## src/rtl/mmr_noc_tx_if.sv

```systemverilog
// rtl/mmr_noc_tx_if.sv - MMR write-snoop and NoC transmit link bundle for mmr_noc_tx
//
// Purpose: groups the write-back MMR snoop port and the outbound NoC
// valid/ready link so the transmitter and its environment share one bundle.
//
// Signals:
//   mmr_we        write-back MMR write strobe
//   mmr_location  MMR byte address of the write
//   mmr_wdata     MMR write data
//   mmr_stall     write refused this cycle; writer must hold and retry
//   noc_tx_valid  flit on noc_tx_data is valid
//   noc_tx_ready  NoC accepts the flit this cycle
//   noc_tx_data   flit payload
//   noc_tx_last   final flit of a packet
//   noc_tx_done   one-cycle pulse after the final flit is accepted
//   busy          a packet is in flight
//
// Modports:
//   master  write-back / NoC side (drives writes and ready)
//   slave   the transmitter
`timescale 1ns/1ps

interface mmr_noc_tx_if;
    logic        mmr_we;
    logic [31:0] mmr_location;
    logic [31:0] mmr_wdata;
    logic        mmr_stall;
    logic        noc_tx_valid;
    logic        noc_tx_ready;
    logic [31:0] noc_tx_data;
    logic        noc_tx_last;
    logic        noc_tx_done;
    logic        busy;

    modport master (
        output mmr_we,
        output mmr_location,
        output mmr_wdata,
        output noc_tx_ready,
        input  mmr_stall,
        input  noc_tx_valid,
        input  noc_tx_data,
        input  noc_tx_last,
        input  noc_tx_done,
        input  busy
    );

    modport slave (
        input  mmr_we,
        input  mmr_location,
        input  mmr_wdata,
        input  noc_tx_ready,
        output mmr_stall,
        output noc_tx_valid,
        output noc_tx_data,
        output noc_tx_last,
        output noc_tx_done,
        output busy
    );
endinterface

```

## src/rtl/mmr_noc_tx.sv

```systemverilog
// rtl/mmr_noc_tx.sv - store-side NoC transmitter snooping MMR write-back writes
//
// Purpose: shadows NUM_WORDS payload words and a command word written through
// the MMR window at BASE_ADDR. A command write with bit0=1 launches a packet:
// one header flit (the command word) followed by NUM_WORDS payload flits over
// a valid/ready link, then a one-cycle done pulse.
//
// Ports:
//   clk    in  single clock, posedge
//   rst_n  in  asynchronous active-low reset
//   bus    slave modport of mmr_noc_tx_if (MMR snoop + NoC link, see interface)
`timescale 1ns/1ps

module mmr_noc_tx #(
    parameter logic [31:0] BASE_ADDR = 32'h0000_4000,
    parameter int unsigned NUM_WORDS = 4
) (
    input  logic        clk,
    input  logic        rst_n,
    mmr_noc_tx_if.slave bus
);

    typedef enum logic [1:0] {
        S_IDLE = 2'd0,
        S_HDR  = 2'd1,
        S_DATA = 2'd2,
        S_DONE = 2'd3
    } state_t;

    // Word index of the command register; payload indices are below it.
    localparam logic [2:0] CMD_IDX  = 3'(NUM_WORDS);
    localparam logic [2:0] LAST_IDX = 3'(NUM_WORDS - 1);

    state_t      r_state;
    state_t      w_next_state;
    logic [2:0]  r_count;
    logic [31:0] r_cmd;
    // Sized to the full 3-bit index space; entries at or above NUM_WORDS are
    // never written and stay at zero.
    logic [31:0] r_shadow [0:7];

    logic [2:0]  w_idx;
    logic        w_hit;
    logic        w_busy;
    logic        w_accept_wr;
    logic        w_trigger;
    logic        w_last;
    logic        w_valid;
    logic [31:0] w_data;
    logic        w_done;

    assign w_idx = bus.mmr_location[4:2];

    assign w_hit = bus.mmr_we
                && (bus.mmr_location[31:5] == BASE_ADDR[31:5])
                && (bus.mmr_location[1:0] == 2'b00)
                && (w_idx <= CMD_IDX);

    assign w_busy = (r_state != S_IDLE);

    // Writes are only taken in IDLE, which also freezes the shadow words for
    // the whole life of a packet.
    assign w_accept_wr = w_hit && !w_busy;
    assign w_trigger   = w_accept_wr && (w_idx == CMD_IDX) && bus.mmr_wdata[0];
    assign w_last      = (r_state == S_DATA) && (r_count == LAST_IDX);

    // State register
    always_ff @(posedge clk or negedge rst_n) begin
        if (!rst_n) begin
            r_state <= S_IDLE;
        end else begin
            r_state <= w_next_state;
        end
    end

    // Next-state logic
    always_comb begin
        w_next_state = r_state;
        unique case (r_state)
            S_IDLE: if (w_trigger)                    w_next_state = S_HDR;
            S_HDR:  if (bus.noc_tx_ready)             w_next_state = S_DATA;
            S_DATA: if (bus.noc_tx_ready && w_last)   w_next_state = S_DONE;
            S_DONE:                                   w_next_state = S_IDLE;
            default:                                  w_next_state = S_IDLE;
        endcase
    end

    // Payload index: cleared when the header is accepted, advanced on each
    // accepted payload flit except the last, so it never passes LAST_IDX.
    always_ff @(posedge clk or negedge rst_n) begin
        if (!rst_n) begin
            r_count <= 3'd0;
        end else if (r_state == S_HDR && bus.noc_tx_ready) begin
            r_count <= 3'd0;
        end else if (r_state == S_DATA && bus.noc_tx_ready && !w_last) begin
            r_count <= r_count + 3'd1;
        end
    end

    // Shadow payload words and command word
    always_ff @(posedge clk or negedge rst_n) begin
        if (!rst_n) begin
            r_cmd <= 32'd0;
            for (int i = 0; i < 8; i++) begin
                r_shadow[i] <= 32'd0;
            end
        end else if (w_accept_wr) begin
            if (w_idx == CMD_IDX) begin
                r_cmd <= bus.mmr_wdata;
            end else begin
                r_shadow[w_idx] <= bus.mmr_wdata;
            end
        end
    end

    // Outputs are decoded from state only, so valid/data/last stay stable
    // while a flit waits for ready.
    always_comb begin
        w_valid = 1'b0;
        w_data  = 32'd0;
        w_done  = 1'b0;
        unique case (r_state)
            S_HDR: begin
                w_valid = 1'b1;
                w_data  = r_cmd;
            end
            S_DATA: begin
                w_valid = 1'b1;
                w_data  = r_shadow[r_count];
            end
            S_DONE: begin
                w_done = 1'b1;
            end
            default: begin
            end
        endcase
    end

    assign bus.noc_tx_valid = w_valid;
    assign bus.noc_tx_data  = w_data;
    assign bus.noc_tx_last  = w_last;
    assign bus.noc_tx_done  = w_done;
    assign bus.busy         = w_busy;
    assign bus.mmr_stall    = w_hit && w_busy;

endmodule

```

## src/flat_wrapper.sv

```systemverilog
// flat-port wrapper written by rule: the top's interface ports become plain ports
module mmr_noc_tx_flat 
#(
    parameter logic [31:0] BASE_ADDR = 32'h0000_4000,
    parameter int unsigned NUM_WORDS = 4
)
  (clk, rst_n, bus_mmr_we, bus_mmr_location, bus_mmr_wdata, bus_noc_tx_ready, bus_mmr_stall, bus_noc_tx_valid, bus_noc_tx_data, bus_noc_tx_last, bus_noc_tx_done, bus_busy);
  mmr_noc_tx_if bus_i ();
  input  logic clk;
  input  logic rst_n;
  input wire logic [$bits(bus_i.mmr_we)-1:0] bus_mmr_we;
  input wire logic [$bits(bus_i.mmr_location)-1:0] bus_mmr_location;
  input wire logic [$bits(bus_i.mmr_wdata)-1:0] bus_mmr_wdata;
  input wire logic [$bits(bus_i.noc_tx_ready)-1:0] bus_noc_tx_ready;
  output wire logic [$bits(bus_i.mmr_stall)-1:0] bus_mmr_stall;
  output wire logic [$bits(bus_i.noc_tx_valid)-1:0] bus_noc_tx_valid;
  output wire logic [$bits(bus_i.noc_tx_data)-1:0] bus_noc_tx_data;
  output wire logic [$bits(bus_i.noc_tx_last)-1:0] bus_noc_tx_last;
  output wire logic [$bits(bus_i.noc_tx_done)-1:0] bus_noc_tx_done;
  output wire logic [$bits(bus_i.busy)-1:0] bus_busy;
  assign bus_i.mmr_we = bus_mmr_we;
  assign bus_i.mmr_location = bus_mmr_location;
  assign bus_i.mmr_wdata = bus_mmr_wdata;
  assign bus_i.noc_tx_ready = bus_noc_tx_ready;
  assign bus_mmr_stall = bus_i.mmr_stall;
  assign bus_noc_tx_valid = bus_i.noc_tx_valid;
  assign bus_noc_tx_data = bus_i.noc_tx_data;
  assign bus_noc_tx_last = bus_i.noc_tx_last;
  assign bus_noc_tx_done = bus_i.noc_tx_done;
  assign bus_busy = bus_i.busy;
  mmr_noc_tx #(.BASE_ADDR(BASE_ADDR), .NUM_WORDS(NUM_WORDS)) u_core (.clk(clk), .rst_n(rst_n), .bus(bus_i));
endmodule
```

## config.mk

```make
export PLATFORM = ihp-sg13g2
export DESIGN_NAME = mmr_noc_tx_flat
export DESIGN_NICKNAME = d
export VERILOG_FILES = /design/src/rtl/mmr_noc_tx_if.sv /design/src/rtl/mmr_noc_tx.sv /design/src/flat_wrapper.sv
export SDC_FILE = /design/constraint.sdc
export NUM_CORES = 1
export LEC_CHECK = 0
export ABC_AREA = 1
export BUFFER_PORTS_ARGS = -buffer_cell sg13g2_buf_2
export CELL_PAD_IN_SITES_DETAIL_PLACEMENT = 1
export CELL_PAD_IN_SITES_GLOBAL_PLACEMENT = 2
export CORE_MARGIN = 18
export CORE_UTILIZATION = 40
export CTS_CLUSTER_SIZE = 5
export DETAILED_ROUTE_END_ITERATION = 10
export PLACE_DENSITY_LB_ADDON = 0.25
export SYNTH_ARGS = -nofsm -noshare
export SYNTH_HDL_FRONTEND = slang
export SYNTH_SLANG_ARGS = --single-unit
export TNS_END_PERCENT = 50
```

## constraint.sdc

```tcl
create_clock -name clk -period 2.1 [get_ports clk]
set_input_delay 0.21 -clock clk [delete_from_list [all_inputs] [get_ports clk]]
set_output_delay 0.21 -clock clk [all_outputs]
set_load 0.1 [all_outputs]
```

==> results.cfg, run 1 <==
[synth]
syn_nets = 924
synth_cell_types = 27
synth_seq_cells = 165
synth_top_area_cell = dfrbpq_1
synth_area_mm2 = 0.0152
syn-instance-count = 856
syn_area_per_cell_um2 = 17.7
synth-warning-count = 1
synth_area_leaders = dfrbpq_1 (53%), o21ai_1 (10%), buf_16 (7.2%)
yosysTopAreaCellShare_pct = 53.3
yosysSeqAreaShare_pct = 53.3

[critical_path]
worst_ep_arrival_time_ns = 1.71
startpoint_type = flip-flop
worst-path-max-fanout = 8
r2r_setup_slack_ns = 0.46
reg2reg_depth = 7
reg2reg_to = u_core.r_shadow[173]
required_ns = 1.89
crit_type = reg2out
end_kind = output pin
r2r_start = u_core.r_state[0]

[grt]
grt_max_degree = 17
grt_pass1_vias = 7172
grt_pass1_wl_mm = 48.5
antenna_found_initial = 0
grt.total_usage_pct = 7.74
grt-ovfl-total = 0

[floorplan]
n_tap_cell = 0
row_count = 51
ios = 105
die-width_um = 231
die_h_um = 231
start_util_pct = 40.5
design.die.area_mm2 = 0.0533
core_mm2 = 0.0375

[detailed_routing]
routed_wirelength_mm = 31.0
vias = 6481
drtAntennaViolNets = 0
drt_iter0_drc = 246
drc = 0
wire_per_inst_um = 28.7
first_pass_iters = 4
viasPerCell = 5.99

[power]
powerDensity_mw_per_mm2 = 533
p_leak_nw = 1270
vdd_drop_max_mv = 11.4

[sta]
slew_headroom_pct = 83.4
setup_tns_ns = 0
drv_fanout = 1
worst_pin_slew_ns = 0.416
setup_violations = 0
finalCriticalPeriod_ns = 1.92
clock.fmax_ghz = 0.520
clock_skew_ns = 0.00499
final-hold-violation-count = 0
period_share_pct = 91.5
rsz0062_at_grt = no
final_max_slew_viol_count = 0

[finish]
fin_nets = 1147
fillers = 2508
antenna_cells = 0
area_growth_pct = 15.6
drive_above_1_share_pct = 22.8
layout_common_cells = o21ai_1 (169), dfrbpq_1 (165), nand2_1 (133)
final_common_cell = o21ai_1
fin_util_pct = 46.8

[placed_design]
port-buffer-count = 104
routabilityCongestion = 0.509
dp_hpwl_mm = 23.4

[cts]
cts_setup_buffers = 0
clk_latency_ns = 0.37
cts_hold_buf = 0
numCtsBuffers = 49
cts-root-buf = buf_8
cts_tree = done
ctsResizeCount = 0
clk_path_buf_depth = 3
cts_sinks = 165
clk_pin_slew_ns = 0.03
h-tree-depth = 5

[run_status]
violations = max-fanout violations
status = complete, but fails checks

[job]
maxCapViolCount = 0

[worst_hold_path]
hold_class = in2reg
hold_path_depth = 3
min_to = u_core.r_cmd[0]
hold_start = bus_mmr_wdata[0]
-- Yosys cell counts --
cell,n
o21ai_1,169
dfrbpq_1,165
nand2_1,133
nand2_2,58
nand2b_1,58
inv_1,49
nand3_1,37
a21oi_1,32
a21o_1,28
a22oi_1,26
buf_16,24
buf_1,21
nor2_2,15
nor2_1,12
buf_4,6
and3_1,4
buf_8,4
buf_2,3
a221oi_1,2
mux2_1,2
nor4_1,2
inv_4,1
nand4_1,1
nor2b_1,1
nor3_1,1
nor3_2,1
or2_1,1
-- critical path: stages (launching register included) --
cell	delay, ns
dfrbpq_1	0.19
inv_1	0.14
nor2_2	0.14
buf_2	0.18
buf_1	0.17
a22oi_1	0.13
a21oi_1	0.11
a21o_1	0.14
buf_16	0.11
-- power breakdown --
part           total (mW)  switching, mW  internal (mW)
registers            4.33         0.0229           4.30
clock network        3.31           1.04           2.26
logic                1.72           1.22          0.505
total                9.35           2.28           7.07
-- layer usage --
layer,routed length [um],track usage [%]
Metal3,14000,12.8
Metal4,148,0
Metal5,0,0
Metal2,16800,18.7
-- worst max-delay path by stage --
stage	startpoint	end	slack, ns	cells after the start
6_report	u_core.r_count[1]	bus_noc_tx_data[24]	0.18	8
5_1_grt	u_core.r_count[1]	bus_noc_tx_data[15]	0.009	8
3_3_place_gp	bus_mmr_location[26]	u_core.r_shadow[171]	0.36	10
3_5_place_dp	bus_mmr_location[27]	u_core.r_shadow[173]	0.27	10
2_1_floorplan	bus_mmr_location[29]	bus_mmr_stall	0.14	4
4_1_cts	u_core.r_count[1]	bus_noc_tx_data[24]	0.03	8
-- metrics by stage --
stage | total power, mW | instances | cell area [um2] | hold WS [ns] | setup slack [ns]
2_1_floorplan | 5.43 | 856 | 15200 | 0.264 | 0.139
3_3_place_gp | 6.10 | 1028 | 16000 | 0.275 | 0.362
3_5_place_dp | 6.10 | 1028 | 16000 | 0.279 | 0.268
4_1_cts | 9.43 | 1082 | 17500 | 0.0221 | 0.0312
5_1_grt | 9.71 | 1082 | 17500 | 0.0402 | 0.00905
6_report | 9.35 | 1082 | 17500 | 0.0473 | 0.179
-- sequential cells by signal (all words and copies together), names as in the netlist --
register and flops:
u_core.r_state 2, u_core.r_cmd 32, u_core.r_shadow 128, u_core.r_count 3
-- cells by family after synthesis --
group                  Yosys count  share of synthesized area, %
AND/OR/NAND/NOR                324                          18.7
AO/OA/AOI/OAI                  257                          16.4
flip-flops                     165                          53.3
buffers and inverters          108                          11.4
multiplexers                     2                         0.239
-- area by class of cell --
cell class	instances	area [um2]	share of cell area, %
inverters	50	279	1.59
flip-flops and latches	165	8080	46.1
clock inverters	5	27.2	0.155
multi-input cells	583	5370	30.6
clock buffers	49	1500	8.57
repair buffers	230	2280	13.0
Note: power is estimated with default switching activity, not from simulation.
==> inputs of run 2 (changes only) <==
- GPL_TIMING_DRIVEN: not set -> 0
==> run 2 against run 1 <==
Net effect: the run still ends with max-fanout violations unresolved; register-to-register slack got worse by 0.30 ns; global-route usage increased by 2.5 points; largest cell class unchanged; first-iteration DRC count increased by 27%; combinational power increased by 20%; sequential share of layout area decreased by 2.7 points; critical path type unchanged; cell count increased by 1.7%; critical endpoint is now bus_noc_tx_data[11]; sequential cell count unchanged; sequential power about the same; non-clock buffer count increased by 18; cell area increased by 6.2%; total power increased by 4.0%.
==> results.cfg, run 2 (synthesis gave the netlist of run 1 again) <==
[floorplan]
row_count = 51
core_mm2 = 0.0375
n_tap_cell = 0
design.die.area_mm2 = 0.0533
die_h_um = 231
ios = 105
die-width_um = 231
start_util_pct = 40.5

[power]
power.internal_mw = 7.15
p_sw_share_pct = 26.6
power.share.clock_pct = 34.4
powerDensity_mw_per_mm2 = 522
p_switching_mw = 2.58
vdd_drop_max_mv = 5.83
pwr-share-seq_pct = 44.4
p_leak_nw = 1230
combPwrFrac_pct = 21.3

[cts]
cts-root-buf = buf_8
cts_tree = done
clk_pin_slew_ns = 0.03
cts_hold_buf = 0
numCtsBuffers = 49
h-tree-depth = 5
clk_path_buf_depth = 3
cts_sinks = 165
clk_latency_ns = 0.38

[placed_design]
dp_hpwl_mm = 30.6
dp.cells = 1046
port-buffer-count = 104
routabilityCongestion = 0.511

[worst_hold_path]
hold_class = in2reg

[sta]
clock.fmax_ghz = 0.506
holdWs_ns = 0.0436
period_share_pct = 94.1
setup_tns_ns = 0
finalCriticalPeriod_ns = 1.98
worst_pin_slew_ns = 0.566
final-hold-violation-count = 0
setup_violations = 0
slew_headroom_pct = 77.4
drv_fanout = 1
final_max_slew_viol_count = 0
clock_skew_ns = 0.00541

[finish]
antenna_cells = 0
seq_area_mm2 = 0.00808
layout_common_cells = o21ai_1 (169), dfrbpq_1 (165), nand2_1 (133)
final_common_cell = o21ai_1
top_regs = u_core.r_shadow (128), u_core.r_cmd (32), u_core.r_count (3)
final_cells = 1100
drive_above_1_share_pct = 27.1
area_growth_pct = 22.8
multiInputGateArea_mm2 = 0.00538
fillers = 2449
largest-register = u_core.r_shadow
fin_nets = 1165
largest_register_ff_count = 128

[grt]
grt_pass1_vias = 7474
grt_pass1_wl_mm = 60.1
grt-ovfl-total = 0
grt.total_usage_pct = 10.2
antenna_found_initial = 0
grt_max_degree = 17

[detailed_routing]
wire_per_inst_um = 37.6
drtAntennaViolNets = 0
routed_wirelength_mm = 41.4
first_pass_iters = 4
viasPerCell = 6.40
vias = 7035
drt_iter0_drc = 312
drc = 0

[critical_path]
crit_type = reg2out
worst-path-max-fanout = 8
worst_ep_arrival_time_ns = 1.77
startpoint_type = flip-flop
end_kind = output pin
required_ns = 1.89

[job]
maxCapViolCount = 0

[run_status]
status = complete, but fails checks
violations = max-fanout violations
==> run 2: cell types whose count changed in the layout (fill, tap and decap cells not counted), sizes merged <==
cell  change
buf      +18
==> run 2: final timing paths <==
check | from | end | slack, ns | depth (start not counted)
hold / removal | bus_mmr_wdata[0] | u_core.r_cmd[0] | 0.04 | 3
setup reg to reg | u_core.r_state[1] | u_core.r_shadow[207] | 0.16 | 10
min in group asynchronous | rst_n | u_core.r_shadow[191] | 0.37 | 3
hold reg to reg | u_core.r_shadow[209] | u_core.r_shadow[209] | 0.28 | 2
max in group asynchronous | rst_n | u_core.r_cmd[2] | 0.88 | 6
setup / recovery | u_core.r_count[0] | bus_noc_tx_data[11] | 0.12 | 12
==> run 2: worst max-delay path, cell delays in order (launching register included) <==
cell	delay [ns]
dfrbpq_1	0.19
buf_4	0.11
buf_8	0.09
inv_1	0.04
buf_2	0.11
buf_8	0.11
buf_2	0.12
buf_8	0.11
nand2b_1	0.05
nand3_1	0.11
a21oi_1	0.12
a21o_1	0.11
buf_8	0.11
==> run 2: metal layers <==
layer   wire length (um)  track usage, %  vias to the layer above
Metal4               671               0                        2
Metal2             22100            25.6                     3442
Metal3             18600            16.4                      102
Metal1                 -               -                     3489
Metal5                23               0                        -
==> run 2: what timing repair did <==
item,CTS,global route
pin swaps,1,2
resized for setup,48,28
setup buffers,0,0
endpoints found under the setup margin,30,44
==> run 2: power by group through the flow <==
| stage | registers [mW] | clock network (mW) | logic [mW] |
|---|---|---|---|
| 3_3_place_gp | 4.37 | 0 | 1.72 |
| 6_report | 4.32 | 3.34 | 2.07 |
| 3_5_place_dp | 4.36 | 0 | 1.91 |
| 2_1_floorplan | 4.35 | 0 | 1.08 |
| 4_1_cts | 4.32 | 3.36 | 2.03 |
| 5_1_grt | 4.32 | 3.51 | 2.22 |
==> run 2: area by class of cell <==
class,count,area share [%]
Buffer,58,7.85
Clock buffer,49,8.07
Timing Repair Buffer,190,10.1
Multi-Input combinational cell,583,28.9
Clock inverter,5,0.146
Sequential cell,165,43.4
Inverter,50,1.52
==> run 2: stage by stage <==
step	cell area (um2)	power, mW	setup slack, ns	utilization [%]
floorplan	15200	5.43	0.139	-
finish	18600	9.73	0.123	49.7
global placement	16100	6.10	-0.456	43.0
CTS	18500	9.70	0.0139	49.4
global route	18600	10.0	-0.0164	49.7
detailed placement	16700	6.26	-0.209	44.7
==> inputs of run 3 (changes only) <==
- PLACE_DENSITY: not set -> 0.94
- PLACE_DENSITY_LB_ADDON: 0.25 -> not set
==> run 3 against run 2 <==
Net effect: routed wire length shrank 0.47%; first-iteration DRC count grew 30%; setup slack lost 0.018 ns; sequential power hardly changed; core utilization shrank 0.063 points; clock skew up 0.0014 ns; maximum frequency shrank 0.89%; non-clock buffer count up 1; the flow still finishes with violations (max-fanout violations); cell area is 0.13% lower; cell count is essentially flat.
==> results.cfg, run 3 (synthesis gave the netlist of run 1 again) <==
[critical_path]
worst_ep_arrival_time_ns = 1.78
cp_top_family = buffers and inverters
crit_type = reg2out
critPathSlowestCell = buf_2
reg2reg_depth = 9
startpoint_type = flip-flop
crit_buf_inv = 5
startpoint = u_core.r_count[0]
crit_path_max_incr_delay_ns = 0.21
crit_path_frequent_cell = buf_4
r2r_start = u_core.r_state[0]
path_cells = buf_4 -> buf_8 -> nor2_2 -> buf_1 -> buf_4 -> a22oi_1 -> a21oi_1 -> a21o_1 -> buf_2
reg2reg_to = u_core.r_shadow[134]
end_kind = output pin
r2r_setup_slack_ns = 0.13
worst-path-max-fanout = 8
required_ns = 1.89

[grt]
antenna_found_initial = 0
grt_pass1_vias = 7530
grt_pass1_wl_mm = 59.9
grt_max_degree = 17
grt.total_usage_pct = 10.1
grt-ovfl-total = 0

[detailed_routing]
drt_iter0_drc = 405
vias = 7211
routed_wirelength_mm = 41.2
first_pass_iters = 4
drc = 0
wire_per_inst_um = 37.4
viasPerCell = 6.55
drtAntennaViolNets = 0

[sta]
drv_fanout = 1
holdWs_ns = 0.0610
final-hold-violation-count = 0
period_share_pct = 95.0
setup_tns_ns = 0
slew_headroom_pct = 75.4
worst_pin_slew_ns = 0.618
fin_ws_ns = 0.105
finalCriticalPeriod_ns = 1.99
final_max_slew_viol_count = 0
clock_skew_ns = 0.00681
rsz0062_at_grt = no
clock.fmax_ghz = 0.501
setup_violations = 0

[finish]
antenna_cells = 0
layout_common_cells = o21ai_1 (169), dfrbpq_1 (165), nand2_1 (133)
final_common_cell = o21ai_1
final_cells = 1101
fin_nets = 1166
area_growth_pct = 22.6
fillers = 2429
largest_register_ff_count = 128
largest-register = u_core.r_shadow
top_regs = u_core.r_shadow (128), u_core.r_cmd (32), u_core.r_count (3)
multiInputGateArea_mm2 = 0.00538
drive_above_1_share_pct = 26.3
seq_area_mm2 = 0.00808

[power]
vdd_drop_max_mv = 15.6
p_leak_nw = 1220
powerDensity_mw_per_mm2 = 521
total_power_mw = 9.70

[placed_design]
routabilityCongestion = 0.518
pre_cts_ws_ns = -0.106
dp.cells = 1047
port-buffer-count = 104
dp_hpwl_mm = 30.3

[cts]
cts-root-buf = buf_8
cts_tree = done
cts_sinks = 165
clk_path_buf_depth = 3
clk_pin_slew_ns = 0.03
cts_setup_buffers = 0
clk_latency_ns = 0.37
h-tree-depth = 5
numCtsBuffers = 49
cts_hold_buf = 0

[floorplan]
row_count = 51
ios = 105
start_util_pct = 40.5
n_tap_cell = 0
design.die.area_mm2 = 0.0533
core_mm2 = 0.0375
die_h_um = 231
die-width_um = 231

[run_status]
violations = max-fanout violations
status = complete, but fails checks

[job]
maxCapViolCount = 0

[worst_hold_path]
hold_class = in2reg
hold_path_depth = 3
min_to = u_core.r_cmd[0]
hold_start = bus_mmr_wdata[0]
-- run 3: cell types whose count changed in the layout (fill, tap and decap cells not counted), sizes merged --
cell  previous run  this run
buf            297       298
-- run 3: metal layers --
metal / part of all wire [%] / global-route usage, % / routed length (um) / vias up
Metal1: - / - / - / 3493
Metal4: 4.4 / 0.358 / 1810 / 4
Metal3: 43 / 15.3 / 17700 / 217
Metal5: 0.039 / 0 / 16 / -
Metal2: 53 / 25.7 / 21700 / 3497
-- run 3: power by group --
part	switching (mW)	internal (mW)
logic	1.47	0.566
registers	0.0184	4.30
clock network	1.08	2.27
total	2.57	7.13
-- run 3: worst register-to-register path: stages (launching register included) --
cell and delay [ns]:
dfrbpq_1 0.19, nor2_1 0.13, inv_1 0.08, nor3_2 0.19, nand3_1 0.15, buf_8 0.12
buf_1 0.38, buf_16 0.19, buf_1 0.21, o21ai_1 0.18
-- run 3: layout make-up --
| type | count | area share, % |
|---|---|---|
| sequential | 165 | 43.4 |
| multi-input combinational | 583 | 28.9 |
| timing repair buffer | 191 | 10.1 |
| clock buffer | 49 | 8.08 |
| buffer | 58 | 7.85 |
| inverter | 50 | 1.49 |
| clock inverter | 5 | 0.146 |
-- run 3: how the worst max path moves through the flow --
| stage | end | slack [ns] | depth (start not counted) |
|---|---|---|---|
| after floorplan | bus_mmr_stall | 0.14 | 4 |
| after detailed placement | bus_noc_tx_data[24] | -0.11 | 12 |
| after CTS | bus_noc_tx_data[24] | -0.005 | 12 |
| final | bus_noc_tx_data[19] | 0.11 | 9 |
| after global placement | u_core.r_cmd[29] | -0.40 | 1 |
| after global routing | bus_noc_tx_data[14] | 0.005 | 10 |
-- run 3: stage by stage --
step / util, % / cell area, um2
final: 49.6 / 18600
after global routing: 49.6 / 18600
after detailed placement: 44.7 / 16700
after global placement: 43.0 / 16100
after floorplan: - / 15200
after CTS: 49.2 / 18400
-- run 3: repair_timing --
action | 4_1_cts | 5_1_grt
pin swaps | 0 | 2
setup endpoints to repair | 29 | 30
resized for setup | 29 | 37
